**config.mk**
```make
export PLATFORM = ihp-sg13g2
export DESIGN_NAME = adc_burst_sequencer
export DESIGN_NICKNAME = d
export VERILOG_FILES = /design/src/rtl/adc_seq_pkg.sv /design/src/rtl/adc_stat_accum.sv /design/src/rtl/adc_burst_sequencer.sv
export SDC_FILE = /design/constraint.sdc
export NUM_CORES = 1
export LEC_CHECK = 0
export ABC_AREA = 0
export BUFFER_PORTS_ARGS = -buffer_cell sg13g2_buf_2
export CAP_MARGIN = 20
export CELL_PAD_IN_SITES_DETAIL_PLACEMENT = 1
export CELL_PAD_IN_SITES_GLOBAL_PLACEMENT = 1
export CORE_UTILIZATION = 45
export CTS_CLUSTER_DIAMETER = 60
export DETAILED_ROUTE_END_ITERATION = 10
export MAX_ROUTING_LAYER = Metal4
export PLACE_DENSITY = 0.8
export REMOVE_ABC_BUFFERS = 1
export SYNTH_ARGS = -nofsm -noshare
export SYNTH_HDL_FRONTEND = slang
export SYNTH_SLANG_ARGS = --single-unit
```
**constraint.sdc**
```tcl
create_clock -name clk_i -period 7 [get_ports clk_i]
set_input_delay 1.75 -clock clk_i [delete_from_list [all_inputs] [get_ports clk_i]]
set_output_delay 1.75 -clock clk_i [all_outputs]
set_load 0.005 [all_outputs]
```
**src/rtl/adc_seq_pkg.sv**
```systemverilog
// Shared types and defaults for the SAR ADC burst sequencer.
package adc_seq_pkg;

   localparam int RES_W_DEF   = 5;
   localparam int LEN_W_DEF   = 8;
   localparam int GAP_W_DEF   = 8;
   localparam int TMO_CYC_DEF = 64;

   typedef enum logic [2:0] {
      ST_IDLE = 3'd0,
      ST_GO   = 3'd1,
      ST_WAIT = 3'd2,
      ST_GAP  = 3'd3,
      ST_FIN  = 3'd4
   } seq_state_e;

   // Accumulator width: one LEN_W-bit count of RES_W-bit samples cannot overflow it.
   function automatic int sum_width(input int res_w, input int len_w);
      return res_w + len_w;
   endfunction

endpackage

```
**src/rtl/adc_stat_accum.sv**
```systemverilog
// Working sum/min/max accumulator plus the published statistics of the last
// completed burst. A publish coinciding with a capture folds that sample in,
// so the final result is visible the cycle after its VALID edge.
module adc_stat_accum
   import adc_seq_pkg::*;
#(
   parameter int  RES_W = RES_W_DEF,
   parameter int  LEN_W = LEN_W_DEF,
   localparam int SUM_W = sum_width(RES_W, LEN_W)
) (
   input  logic             clk_i,
   input  logic             rst_i,
   input  logic             clear_i,
   input  logic             capture_i,
   input  logic             publish_i,
   input  logic [RES_W-1:0] result_i,
   output logic [SUM_W-1:0] sum_o,
   output logic [RES_W-1:0] min_o,
   output logic [RES_W-1:0] max_o
);

   logic [SUM_W-1:0] work_sum_q, work_sum_d;
   logic [RES_W-1:0] work_min_q, work_min_d;
   logic [RES_W-1:0] work_max_q, work_max_d;
   logic [SUM_W-1:0] stat_sum_q, stat_sum_d;
   logic [RES_W-1:0] stat_min_q, stat_min_d;
   logic [RES_W-1:0] stat_max_q, stat_max_d;
   logic [SUM_W-1:0] fold_sum_s;
   logic [RES_W-1:0] fold_min_s;
   logic [RES_W-1:0] fold_max_s;

   // Working values with the incoming sample folded in.
   always_comb begin
      fold_sum_s = work_sum_q + SUM_W'(result_i);
      if (result_i < work_min_q) begin
         fold_min_s = result_i;
      end else begin
         fold_min_s = work_min_q;
      end
      if (result_i > work_max_q) begin
         fold_max_s = result_i;
      end else begin
         fold_max_s = work_max_q;
      end
   end

   // Next-state selection for working and published registers.
   always_comb begin
      work_sum_d = work_sum_q;
      work_min_d = work_min_q;
      work_max_d = work_max_q;
      stat_sum_d = stat_sum_q;
      stat_min_d = stat_min_q;
      stat_max_d = stat_max_q;
      if (clear_i) begin
         work_sum_d = {SUM_W{1'b0}};
         work_min_d = {RES_W{1'b1}};
         work_max_d = {RES_W{1'b0}};
      end else if (capture_i) begin
         work_sum_d = fold_sum_s;
         work_min_d = fold_min_s;
         work_max_d = fold_max_s;
      end else begin
         work_sum_d = work_sum_q;
      end
      if (capture_i && publish_i) begin
         stat_sum_d = fold_sum_s;
         stat_min_d = fold_min_s;
         stat_max_d = fold_max_s;
      end else begin
         stat_sum_d = stat_sum_q;
      end
   end

   // Accumulator and statistics registers.
   always_ff @(posedge clk_i or posedge rst_i) begin
      if (rst_i) begin
         work_sum_q <= {SUM_W{1'b0}};
         work_min_q <= {RES_W{1'b0}};
         work_max_q <= {RES_W{1'b0}};
         stat_sum_q <= {SUM_W{1'b0}};
         stat_min_q <= {RES_W{1'b0}};
         stat_max_q <= {RES_W{1'b0}};
      end else begin
         work_sum_q <= work_sum_d;
         work_min_q <= work_min_d;
         work_max_q <= work_max_d;
         stat_sum_q <= stat_sum_d;
         stat_min_q <= stat_min_d;
         stat_max_q <= stat_max_d;
      end
   end

   assign sum_o = stat_sum_q;
   assign min_o = stat_min_q;
   assign max_o = stat_max_q;

endmodule

```
**src/rtl/adc_burst_sequencer.sv**
```systemverilog
// Drives the SAR ADC GO/VALID handshake for bursts of conversions and
// publishes sum/min/max of each completed burst. Runs on the ADC clock.
module adc_burst_sequencer
   import adc_seq_pkg::*;
#(
   parameter int  RES_W   = RES_W_DEF,
   parameter int  LEN_W   = LEN_W_DEF,
   parameter int  GAP_W   = GAP_W_DEF,
   parameter int  TMO_CYC = TMO_CYC_DEF,
   localparam int SUM_W   = sum_width(RES_W, LEN_W)
) (
   input  logic             clk_i,
   input  logic             rst_i,
   input  logic             start_i,
   input  logic             abort_i,
   input  logic [LEN_W-1:0] cfg_len_i,
   input  logic [GAP_W-1:0] cfg_gap_i,
   input  logic             cfg_cont_i,
   input  logic             adc_valid_i,
   input  logic             adc_sample_i,
   input  logic [RES_W-1:0] adc_result_i,
   output logic             adc_go_o,
   output logic             busy_o,
   output logic             done_o,
   output logic             err_tmo_o,
   output logic [SUM_W-1:0] stat_sum_o,
   output logic [RES_W-1:0] stat_min_o,
   output logic [RES_W-1:0] stat_max_o,
   output logic [LEN_W-1:0] stat_cnt_o
);

   localparam int            TW       = (TMO_CYC > 1) ? $clog2(TMO_CYC) : 1;
   localparam logic [TW-1:0] TMO_LAST = TW'(TMO_CYC - 1);

   seq_state_e       state_q, state_d;
   logic [LEN_W-1:0] len_q, len_d;
   logic [LEN_W-1:0] cnt_q, cnt_d;
   logic [GAP_W-1:0] gap_q, gap_d;
   logic [GAP_W-1:0] gap_cnt_q, gap_cnt_d;
   logic [TW-1:0]    tmo_q, tmo_d;
   logic             cont_q, cont_d;
   logic             err_q, err_d;
   logic             valid_q;

   logic             start_ok_s;
   logic             edge_s;
   logic             last_s;
   logic             tmo_exp_s;
   logic             gap_end_s;
   logic             rearm_s;
   logic             clear_s;
   logic             capture_s;
   logic             publish_s;

   // Decoded conditions shared by the FSM and the datapath.
   always_comb begin
      start_ok_s = start_i && (cfg_len_i != {LEN_W{1'b0}}) && !abort_i && (state_q == ST_IDLE);
      edge_s     = adc_valid_i && !valid_q && !abort_i;
      last_s     = ((cnt_q + LEN_W'(1)) == len_q);
      tmo_exp_s  = (tmo_q == TMO_LAST);
      gap_end_s  = (gap_cnt_q == (gap_q - GAP_W'(1)));
      rearm_s    = cont_q && cfg_cont_i;
   end

   // FSM state register.
   always_ff @(posedge clk_i or posedge rst_i) begin
      if (rst_i) begin
         state_q <= ST_IDLE;
      end else begin
         state_q <= state_d;
      end
   end

   // FSM next state; ABORT overrides every transition.
   always_comb begin
      state_d = state_q;
      if (abort_i) begin
         state_d = ST_IDLE;
      end else begin
         case (state_q)
            ST_IDLE: begin
               if (start_ok_s) begin
                  state_d = ST_GO;
               end else begin
                  state_d = ST_IDLE;
               end
            end
            ST_GO:   state_d = ST_WAIT;
            ST_WAIT: begin
               if (edge_s) begin
                  if (last_s) begin
                     state_d = ST_FIN;
                  end else if (gap_q == {GAP_W{1'b0}}) begin
                     state_d = ST_GO;
                  end else begin
                     state_d = ST_GAP;
                  end
               end else if (tmo_exp_s) begin
                  state_d = ST_IDLE;
               end else begin
                  state_d = ST_WAIT;
               end
            end
            ST_GAP: begin
               if (gap_end_s) begin
                  state_d = ST_GO;
               end else begin
                  state_d = ST_GAP;
               end
            end
            ST_FIN: begin
               if (rearm_s) begin
                  state_d = ST_GO;
               end else begin
                  state_d = ST_IDLE;
               end
            end
            default: state_d = ST_IDLE;
         endcase
      end
   end

   // FSM outputs, decoded from the state register.
   always_comb begin
      adc_go_o  = (state_q == ST_GO);
      busy_o    = (state_q != ST_IDLE);
      done_o    = (state_q == ST_FIN);
      err_tmo_o = err_q;
      stat_cnt_o = cnt_q;
   end

   // Datapath next values: config latch, counters, timeout flag, accumulator controls.
   always_comb begin
      len_d     = len_q;
      gap_d     = gap_q;
      cont_d    = cont_q;
      cnt_d     = cnt_q;
      gap_cnt_d = gap_cnt_q;
      tmo_d     = tmo_q;
      err_d     = err_q;
      clear_s   = 1'b0;
      capture_s = 1'b0;
      publish_s = 1'b0;
      if (!abort_i) begin
         case (state_q)
            ST_IDLE: begin
               if (start_ok_s) begin
                  len_d   = cfg_len_i;
                  gap_d   = cfg_gap_i;
                  cont_d  = cfg_cont_i;
                  err_d   = 1'b0;
                  cnt_d   = {LEN_W{1'b0}};
                  clear_s = 1'b1;
               end else begin
                  clear_s = 1'b0;
               end
            end
            ST_GO: tmo_d = {TW{1'b0}};
            ST_WAIT: begin
               if (edge_s) begin
                  capture_s = 1'b1;
                  publish_s = last_s;
                  cnt_d     = cnt_q + LEN_W'(1);
                  gap_cnt_d = {GAP_W{1'b0}};
               end else if (tmo_exp_s) begin
                  err_d = 1'b1;
               end else if (!adc_sample_i) begin
                  // Conversion in progress (SAMPLE high) holds the timeout.
                  tmo_d = tmo_q + TW'(1);
               end else begin
                  tmo_d = tmo_q;
               end
            end
            ST_GAP: gap_cnt_d = gap_cnt_q + GAP_W'(1);
            ST_FIN: begin
               if (rearm_s) begin
                  cnt_d   = {LEN_W{1'b0}};
                  clear_s = 1'b1;
               end else begin
                  clear_s = 1'b0;
               end
            end
            default: clear_s = 1'b0;
         endcase
      end else begin
         clear_s = 1'b0;
      end
   end

   // Datapath registers and VALID edge-detect history.
   always_ff @(posedge clk_i or posedge rst_i) begin
      if (rst_i) begin
         len_q     <= {LEN_W{1'b0}};
         gap_q     <= {GAP_W{1'b0}};
         cont_q    <= 1'b0;
         cnt_q     <= {LEN_W{1'b0}};
         gap_cnt_q <= {GAP_W{1'b0}};
         tmo_q     <= {TW{1'b0}};
         err_q     <= 1'b0;
         valid_q   <= 1'b0;
      end else begin
         len_q     <= len_d;
         gap_q     <= gap_d;
         cont_q    <= cont_d;
         cnt_q     <= cnt_d;
         gap_cnt_q <= gap_cnt_d;
         tmo_q     <= tmo_d;
         err_q     <= err_d;
         valid_q   <= adc_valid_i;
      end
   end

   adc_stat_accum #(
      .RES_W (RES_W),
      .LEN_W (LEN_W)
   ) u_accum (
      .clk_i     (clk_i),
      .rst_i     (rst_i),
      .clear_i   (clear_s),
      .capture_i (capture_s),
      .publish_i (publish_s),
      .result_i  (adc_result_i),
      .sum_o     (stat_sum_o),
      .min_o     (stat_min_o),
      .max_o     (stat_max_o)
   );

endmodule

```
# Word-level counts from Yosys, hierarchy flattened
# Cells that the tools add are included.
[totals] wordCells=101 reg_bits=90 inputBits=28
[classes] magnitude_cmp=2 reduce_logical=23 eq_ne=14 add_sub_neg=5 bitwise_logic=1 mux=41
[op_table] operator="2-to-1 mux 8 bit" count=4
[op_table] operator="2-to-1 mux 5 bit" count=6
[op_table] operator="2-to-1 mux 13 bit" count=2
[op_table] operator="case mux 8 bit (3 select lines)" count=1
[op_table] operator="2-to-1 mux 6 bit" count=3
[op_table] operator="adder 8 x 1 -> 8 bit (second input constant)" count=2
[op_table] operator="== test 8 bit" count=2
[op_table] operator="case mux 8 bit (2 select lines)" count=1
[op_table] operator="case mux 3 bit (5 select lines)" count=1
[op_table] operator="AND reduction 5 bit" count=3
[op_table] operator="2-to-1 mux 1 bit" count=14
[op_table] operator="adder 13 x 5 -> 13 bit" count=1
[op_table] operator="inequality test 2 bit (second input constant)" count=6
[op_table] operator="case mux 6 bit (2 select lines)" count=1
[op_table] operator="2-to-1 mux 3 bit" count=3
[op_table] operator="logical NOT 8 bit" count=1
[op_table] operator="nonzero test 2 bit" count=4
[op_table] operator="nonzero test 8 bit" count=1
[op_table] operator="subtractor 8 x 1 -> 8 bit (second input constant)" count=1
[op_table] operator="logical AND 1 bit" count=7
[op_table] operator="adder 6 x 1 -> 6 bit (second input constant)" count=1
[op_table] operator="== test 3 x 2 -> 1 bit (second input constant)" count=2
[op_table] operator="== test 6 bit (second input constant)" count=1
[op_table] operator="2-to-1 mux 2 bit" count=3
[op_table] operator="11 further kinds" count=15

# Depth between registers and ports, before layout
# Gate-level depths: netlist (run 1).
[depth] word_depth=8 mapped_depth=10 ltp_nobuf=6

# Hierarchy
# From an unflattened synthesis (run 1), not the netlist that was laid out.
[hier_totals] hier_cells=598 area_unflattened_um2=9494.0
[modules_own_cells] mod="adc_stat_accum" seq_area_each_um2=2253.5 instances=1 cells_each=318 area_each_um2=4967.4
[modules_own_cells] mod="adc_burst_sequencer" seq_area_each_um2=2155.5 instances=1 cells_each=280 area_each_um2=4526.6

# Least setup slack after synthesis (run 1)
# No wires, ideal clock.
[synth_path] path_kind="input port to flip-flop" start="input abort_i" end="register u_accum.stat_sum_q[1], in the netlist u_accum.sum_o[1]" setup_slack_ps=4079 cell_stages=8 arrival_ps=2799 path_buffers=3 setup_time_ps=122 required_ps=6878 path_cell_list="buf_1 -> nor3_1 -> and3_1 -> buf_2 -> nand3b_1 -> a221oi_1 -> buf_2 -> mux2_1"
[synth_between] elab_chain_cells=6 word_cells_on_any_way=9
[synth_lines] element="from (decl)" line_no="adc_burst_sequencer.sv:15" text="input logic abort_i,"
[synth_lines] element="logical NOT 1 bit"
[synth_lines] element="logical AND 1 bit" line_no="adc_burst_sequencer.sv:58" text="edge_s = adc_valid_i && !valid_q && !abort_i;"
[synth_lines] element="2-to-1 mux 1 bit" line_no="adc_burst_sequencer.sv:160" text="if (edge_s) begin"
[synth_lines] element="2-to-1 mux 1 bit" line_no="adc_burst_sequencer.sv:145" text="case (state_q)"
[synth_lines] element="2-to-1 mux 1 bit" line_no="adc_burst_sequencer.sv:144" text="if (!abort_i) begin"
[synth_lines] element="logical AND 1 bit (*)" line_no="adc_stat_accum.sv:66" text="if (capture_i && publish_i) begin"
[synth_lines] element="to (signal assigned)" line_no="adc_stat_accum.sv:81" text="stat_sum_q <= {SUM_W{1'b0}};"
[synth_lines] element="to (signal assigned)" line_no="adc_stat_accum.sv:88" text="stat_sum_q <= stat_sum_d;"
[synth_lines] element="to (decl)" line_no="adc_stat_accum.sv:25" text="logic [SUM_W-1:0] stat_sum_q, stat_sum_d;"
# Mark *: on every way between the ends. The rest lies on a longest branch, timed or not.
# A chain may end at the register's enable or synchronous reset.

# Final worst setup path (run 1)
[layout_path] start="input abort_i" end="register u_accum.stat_sum_q[2], in the netlist u_accum.sum_o[2]"
# Same word-level chain as after synthesis.

==> results.txt, run 1 <==
Initial Util: 45.7%
IO Port Bufs: 62
Period utilization: 43.7%
LEAKAGE: 634 nW
CTS tree: done
Area of the multi-input gates: 4490 um2
Least-Margin Pin Slew: 0.530 ns
Clock Latency Late Sink: 0.30 ns
Top FF cell, synth: dfrbpq_1
Leading area contributor after synthesis: dfrbpq_1
YS warnings: 1
Max Clk Rate: 0.327 GHz
First-pass GRT wire length: 31600 um
Initial DRC Count: 287
Fin worst setup slack: 3.94 ns
CP Buf/Inv Count: 2
Cell row count: 38
Vias in the first global route: 4716
Max-fanout violation count: 1
Min-Delay Path Class: reg2reg
I/O pin count: 63
Worst reg2reg path endpoint: u_accum.sum_o[9]
Grt ovf: 0
FILL cells: 1398
Fraction of layout cells with a size suffix above 1: 13.5%
Clk pwr share: 36.1%
Setup Viol. Count Final: 0
Count of cell types in the netlist: 33
Post-Syn Area: 9560 um2
Min-delay src: u_accum.sum_o[11]
Clock sink count: 90
Final Util: 51.4%
Pin count of the biggest net entering global routing: 17
Placed Cells: 637
Worst R2R Start: stat_cnt_o[1]
Slew Viols, Final: 0
Violated checks: fanout limit
Crit. End Element: flop
FF-to-FF path depth: 8
Combinational cell fraction of total power: 9.2%
Clock transition at path regs: 0.03 ns
FF+latch count, synth: 90
Final cell count without fillers: 660
Sequential-to-total area share from yosys stat: 46.1%
Post-CTS Setup Inserts: 0
Synth top area share: 46.1%
Clock skew: 0.00828 ns
Design internal power: 1.15 mW
Setup total negative slack: 0 ns
Max-cap violations: 0
CP arrival: 3.24 ns
Detailed Routing Iterations Pass 1: 4
Max Buffers Root-to-Sink: 2
Worst VDD drop: 0.00151 V
Drt via density: 6.71
Status: finished with violations
Die Ht: 181 um
WS Path Type: in2reg
Dpl ws: 3.70 ns
Hold-critical path depth: 2
CP Launch Type: primary input
FF-to-FF setup slack: 4.89 ns
FF+latch area: 4410 um2
Hold_buf cts: 0
Highest-delay cell along the critical path: a221oi_1
Top area cells in the synthesized netlist: dfrbpq_1, mux2_1, o21ai_1
Sw frac: 18.4%
Final Wtd Congestion: 0.616
Num tapcells: 0
Metal4 routed WL: 506 um
Wl on Metal2: 11000 um
Core area: 20900 um2
Flop pwr share: 54.7%
Most frequent cell after synthesis: dfrbpq_1
CTS root buf: buf_8
Total global routing track utilization: 11.5%
Via Count: 4428
Worst Hold Endpoint: u_accum.sum_o[11]
Worst slew margin: 78.8%
Syn avg cell area: 16.7 um2
Hold Violations, Final: 0
Net Switching: 0.259 mW
Cell Chain, Critical Path: buf_2 > nor3_1 > and3_1 > nand3b_1 > a221oi_1 > buf_1 > mux2_1
Worst path top cell family by delay: simple AND/OR/NAND/NOR gates
Resized cells post-CTS: 0
Metal3 WL: 8090 um
Post-DP HPWL: 14900 um
Total CTS buffers: 17
Final Net Count: 684
Synth-to-layout area growth: 12.4%
Routed Antenna Nets: 0
RSZ-0062 raised after global routing: false
Max layer used: Metal4
Critical path fanouts, max: 7
Diodes inserted: 0
PwrDens: 131 nW/um2
Total wire length: 19600 um
DIE WIDTH: 181 um
Max stage delay on crit path: 0.37 ns
Post-layout min period: 3.06 ns
H-tree depth: 4
Required @ worst endpoint: 7.18 ns
Synth Instances: 573
Area after DPL: 9960 um2
DRC: 0
Design Area, Final: 10700 um2
Die Area: 32700 um2
Post-synth top cells: dfrbpq_1, o21ai_1, nor2_1, mux2_1, inv_1
Initial antenna violation count: 0
Drt wl/cell: 29.7 um
[tightest hold or removal path: stages (launching register included)]
cell and delay (ns):
dfrbpq_1 0.18, inv_1 0.03, a22oi_1 0.05
[state kept, by name, summed over array words and instances, names as in the netlist]
signal	count
u_accum.work_min_q	5
valid_q	1
len_q	8
tmo_q	6
u_accum.work_sum_q	13
stat_cnt_o	8
u_accum.max_o	5
err_tmo_o	1
u_accum.work_max_q	5
gap_q	8
cont_q	1
u_accum.min_o	5
gap_cnt_q	8
state_q	3
u_accum.sum_o	13
[final cells by class]
cell class                 instances  share of cell area, %
clock buffer                      17                   6.98
sequential                        90                   41.1
multi-input combinational        408                   41.8
inverter                          36                   1.82
clock inverter                     6                  0.304
timing repair buffer             103                   8.01
[per-layer routing]
layer	GRT usage, %	up-vias
Metal2	22.3	2080
Metal3	11.9	105
Metal1	-	2243
Metal4	0.0410	0
Metal5	-	-
[per-stage QoR]
stage | total power [mW] | hold slack, ns
global route | 1.45 | 0.316
global placement | 0.892 | 0.287
floorplan | 0.857 | 0.268
detailed placement | 0.902 | 0.295
finish | 1.40 | 0.298
CTS | 1.41 | 0.305
[cell usage in the layout (no fill, tap or decap), drive strengths merged, types with 6 or more instances in the layout]
cell type,n
nor3,21
a21o,24
a22oi,21
nor2b,12
nand2b,14
and3,8
nand4,8
dfrbpq,90
xnor2,17
a21oi,23
buf,120
nand3,21
o21ai,51
nand2,36
mux2,48
and2,12
or2,6
xor2,14
a221oi,10
inv,42
and4,6
nor2,42
[cell families (layout without fill, tap and decap cells)]
logic type / Yosys count / count (layout) / synth area share [%]
AOI/OAI and AO/OA: 129 / 129 / 14.2
xor gates and xnor gates: 31 / 31 / 4.71
buffers and inverters: 75 / 162 / 6.85
DFF: 90 / 90 / 46.1
muxes: 48 / 48 / 9.27
and+or+nand+nor: 200 / 200 / 18.9
[worst max path at each step]
stage / startpoint / end / slack (ns) / depth (start not counted)
after global placement: cfg_len_i[6] / len_q[2] / 3.78 / 7
after global routing: abort_i / stat_cnt_o[7] / 3.84 / 9
after detailed placement: abort_i / len_q[7] / 3.70 / 7
after floorplan: rst_i / cont_q / 3.49 / 1
final: abort_i / u_accum.sum_o[2] / 3.94 / 7
after CTS: abort_i / len_q[6] / 3.99 / 7
[power by group through the flow]
stage / registers [mW] / clock network (mW) / logic (mW)
CTS: 0.769 / 0.515 / 0.130
floorplan: 0.768 / 0 / 0.0893
detailed placement: 0.774 / 0 / 0.127
global route: 0.772 / 0.535 / 0.144
global placement: 0.772 / 0 / 0.120
finish: 0.768 / 0.507 / 0.129
No activity file was read; power rests on OpenSTA's default activity.
==> run 2: changes to the inputs <==
clock period = 2.98 ns   (was 7 ns; I/O delays follow)
==> run 2 against run 1 <==
Compared with the run above:
- the flow still finishes with violations (fanout limit)
- wire length rose by 1.4%
- worst setup slack worse by 3.0 ns
- utilization grew 0.070 points
- final cell count up 0.30%
- via count fell by 0.20%
- sequential power increased by 130%
- non-clock buffer count is 2 higher
- clock skew decreased by 0.0016 ns
==> results.txt, run 2 (synthesis results as in run 1) <==
DRC: 0 (unchanged)
Clock skew: 0.00670 ns (-0.00159 ns)
Die Area: 32700 um2 (unchanged)
Pin count of the biggest net entering global routing: 17 (unchanged)
Worst VDD drop: 0.00278 V (+84%)
Hold_buf cts: 0 (unchanged)
Diodes inserted: 0 (unchanged)
DIE WIDTH: 181 um (unchanged)
Max layer used: Metal4
Crit. End Element: flop
Vias in the first global route: 4662 (-1.1%)
CP Launch Type: primary input
Sw frac: 18.5% (+0.031 points)
CP arrival: 2.21 ns (-1.03 ns)
Period utilization: 68.4%
Commonest cells after routing, fill and taps aside: dfrbpq_1, buf_2, o21ai_1, buf_1
Slew Viols, Final: 0 (unchanged)
Highest-delay cell along the critical path: nor3_1
Post-layout min period: 2.04 ns
Max Clk Rate: 0.491 GHz
Routed Antenna Nets: 0 (unchanged)
Post-DP HPWL: 15400 um (+3.5%)
Total global routing track utilization: 11.5% (+0.054 points)
Total CTS buffers: 17 (unchanged)
CP Depth: 8 (+1)
I/O pin count: 63 (unchanged)
Wl on Metal2: 11000 um (+0.12%)
Worst setup startpoint: abort_i
Final Wtd Congestion: 0.615 (about the same)
Required @ worst endpoint: 3.15 ns (-4.03 ns)
Post-CTS Setup Inserts: 0 (unchanged)
Cell Chain, Critical Path: buf_2 > nor3_1 > and3_1 > buf_1 > buf_1 > nand2_2 > buf_1 > mux2_2
Dpl ws: 0.661 ns (-3.04 ns)
Initial Util: 45.7% (unchanged)
LEAKAGE: 631 nW (-0.46%)
Worst reg2reg path endpoint: u_accum.max_o[2]
Synth-to-layout area growth: 12.5%
Worst R2R Start: stat_cnt_o[1]
Detailed Routing Iterations Pass 1: 4 (unchanged)
CTS root buf: buf_8
CTS tree: done
Hold Violations, Final: 0 (unchanged)
Num tapcells: 0 (unchanged)
PnR Total Power: 3.30 mW (+130%)
Violated checks: fanout limit
Clock sink count: 90 (unchanged)
Combinational cell fraction of total power: 9.2% (about the same)
Most frequent CP cell: buf_1
Critical path endpoint: u_accum.max_o[2]
Least-Margin Pin Slew: 0.639 ns (+0.108 ns)
Max-cap violations: 0 (unchanged)
Setup Viol. Count Final: 0 (unchanged)
Fraction of layout cells with a size suffix above 1: 13.4% (-0.041 points)
Max Buffers Root-to-Sink: 2 (unchanged)
FF-to-FF setup slack: 1.00 ns (-3.89 ns)
Commonest non-fill, non-tap cell in the layout: dfrbpq_1
Clock transition at path regs: 0.03 ns (about the same)
CP Buf/Inv Count: 4 (+2)
Grt ovf: 0 (unchanged)
Final Net Count: 686 (+0.29%)
Worst path top cell family by delay: buffers and inverters
Max stage delay on crit path: 0.23 ns (-0.14 ns)
Setup total negative slack: 0 ns (unchanged)
Total wire length: 19900 um (+1.4%)
Net Switching: 0.609 mW (+140%)
WS Path Type: in2reg
First-pass GRT wire length: 31900 um (+0.71%)
FILL cells: 1415 (+1.2%)
Design internal power: 2.69 mW (+130%)
RSZ-0062 raised after global routing: false
Die Ht: 181 um (unchanged)
Critical path fanouts, max: 8 (+1)
Drt via density: 6.68 (-0.50%)
Metal4 routed WL: 563 um (+11%)
Initial DRC Count: 277 (-3.5%)
Clock Latency Late Sink: 0.30 ns (about the same)
Via Count: 4419 (-0.20%)
Resized cells post-CTS: 0 (unchanged)
IO Port Bufs: 62 (unchanged)
Flop pwr share: 54.6% (about the same)
H-tree depth: 4 (unchanged)
FF-to-FF path depth: 8 (unchanged)
PwrDens: 307 nW/um2 (+130%)
Clk pwr share: 36.2% (about the same)
Initial antenna violation count: 0 (unchanged)
Worst slew margin: 74.5% (-4.3 points)
Min-Delay Path Class: reg2reg
Fin worst setup slack: 0.942 ns (-3.00 ns)
Core area: 20900 um2 (unchanged)
Drt wl/cell: 30.0 um (+1.1%)
Cell row count: 38 (unchanged)
Max-fanout violation count: 1 (unchanged)
Metal3 WL: 8290 um (+2.5%)
Status: finished with violations
[run 2: changes by cell type in the layout (fill, tap and decap cells not counted), sizes merged]
| cell | previous run | this run |
|---|---|---|
| buf | 120 | 122 |
[run 2: cell type report]
cell class                 count  area [um2]  area share (%)
multi-input combinational    408        4490            41.8
sequential                    90        4410            41.0
timing repair buffer         105         875            8.13
clock buffer                  17         749            6.97
inverter                      36         196            1.82
clock inverter                 6        32.7           0.304
[run 2: through the flow]
| step | cell area (um2) | util, % | instances | hold WS, ns |
|---|---|---|---|---|
| floorplan | 9100 | - | 534 | 0.268 |
| global placement | 9970 | 47.7 | 639 | 0.283 |
| detailed placement | 9970 | 47.7 | 639 | 0.297 |
| CTS | 10800 | 51.5 | 662 | 0.302 |
| global route | 10800 | 51.5 | 662 | 0.316 |
| finish | 10800 | 51.5 | 662 | 0.297 |
[run 2: worst min path at each step]
stage | startpoint | to | cells past startpoint
2_1_floorplan | tmo_q[5] | tmo_q[5] | 2
3_3_place_gp | u_accum.min_o[2] | u_accum.min_o[2] | 2
3_5_place_dp | tmo_q[5] | tmo_q[5] | 2
4_1_cts | tmo_q[5] | tmo_q[5] | 2
5_1_grt | tmo_q[5] | tmo_q[5] | 2
6_report | tmo_q[5] | tmo_q[5] | 2
[run 2: worst reg2reg max path, delay by kind of cell, from the launching register on]
| family | cells | stage delay (ns) |
|---|---|---|
| simple gates | 2 | 0.41 |
| flops | 1 | 0.19 |
| buf+inv | 2 | 0.41 |
| mux | 1 | 0.20 |
| compound gates | 2 | 0.47 |
| xor+xnor | 1 | 0.17 |
[run 2: power groups by stage]
stage	combinational, mW	sequential, mW	clock (mW)
2_1_floorplan	0.210	1.80	0
3_3_place_gp	0.284	1.81	0
3_5_place_dp	0.299	1.82	0
4_1_cts	0.303	1.80	1.21
5_1_grt	0.335	1.81	1.26
6_report	0.303	1.80	1.19
[run 2: layer usage]
| layer | global-route usage [%] | up-vias |
|---|---|---|
| Metal1 | - | 2251 |
| Metal5 | - | - |
| Metal2 | 22.5 | 2090 |
| Metal4 | 0 | 0 |
| Metal3 | 11.9 | 78 |
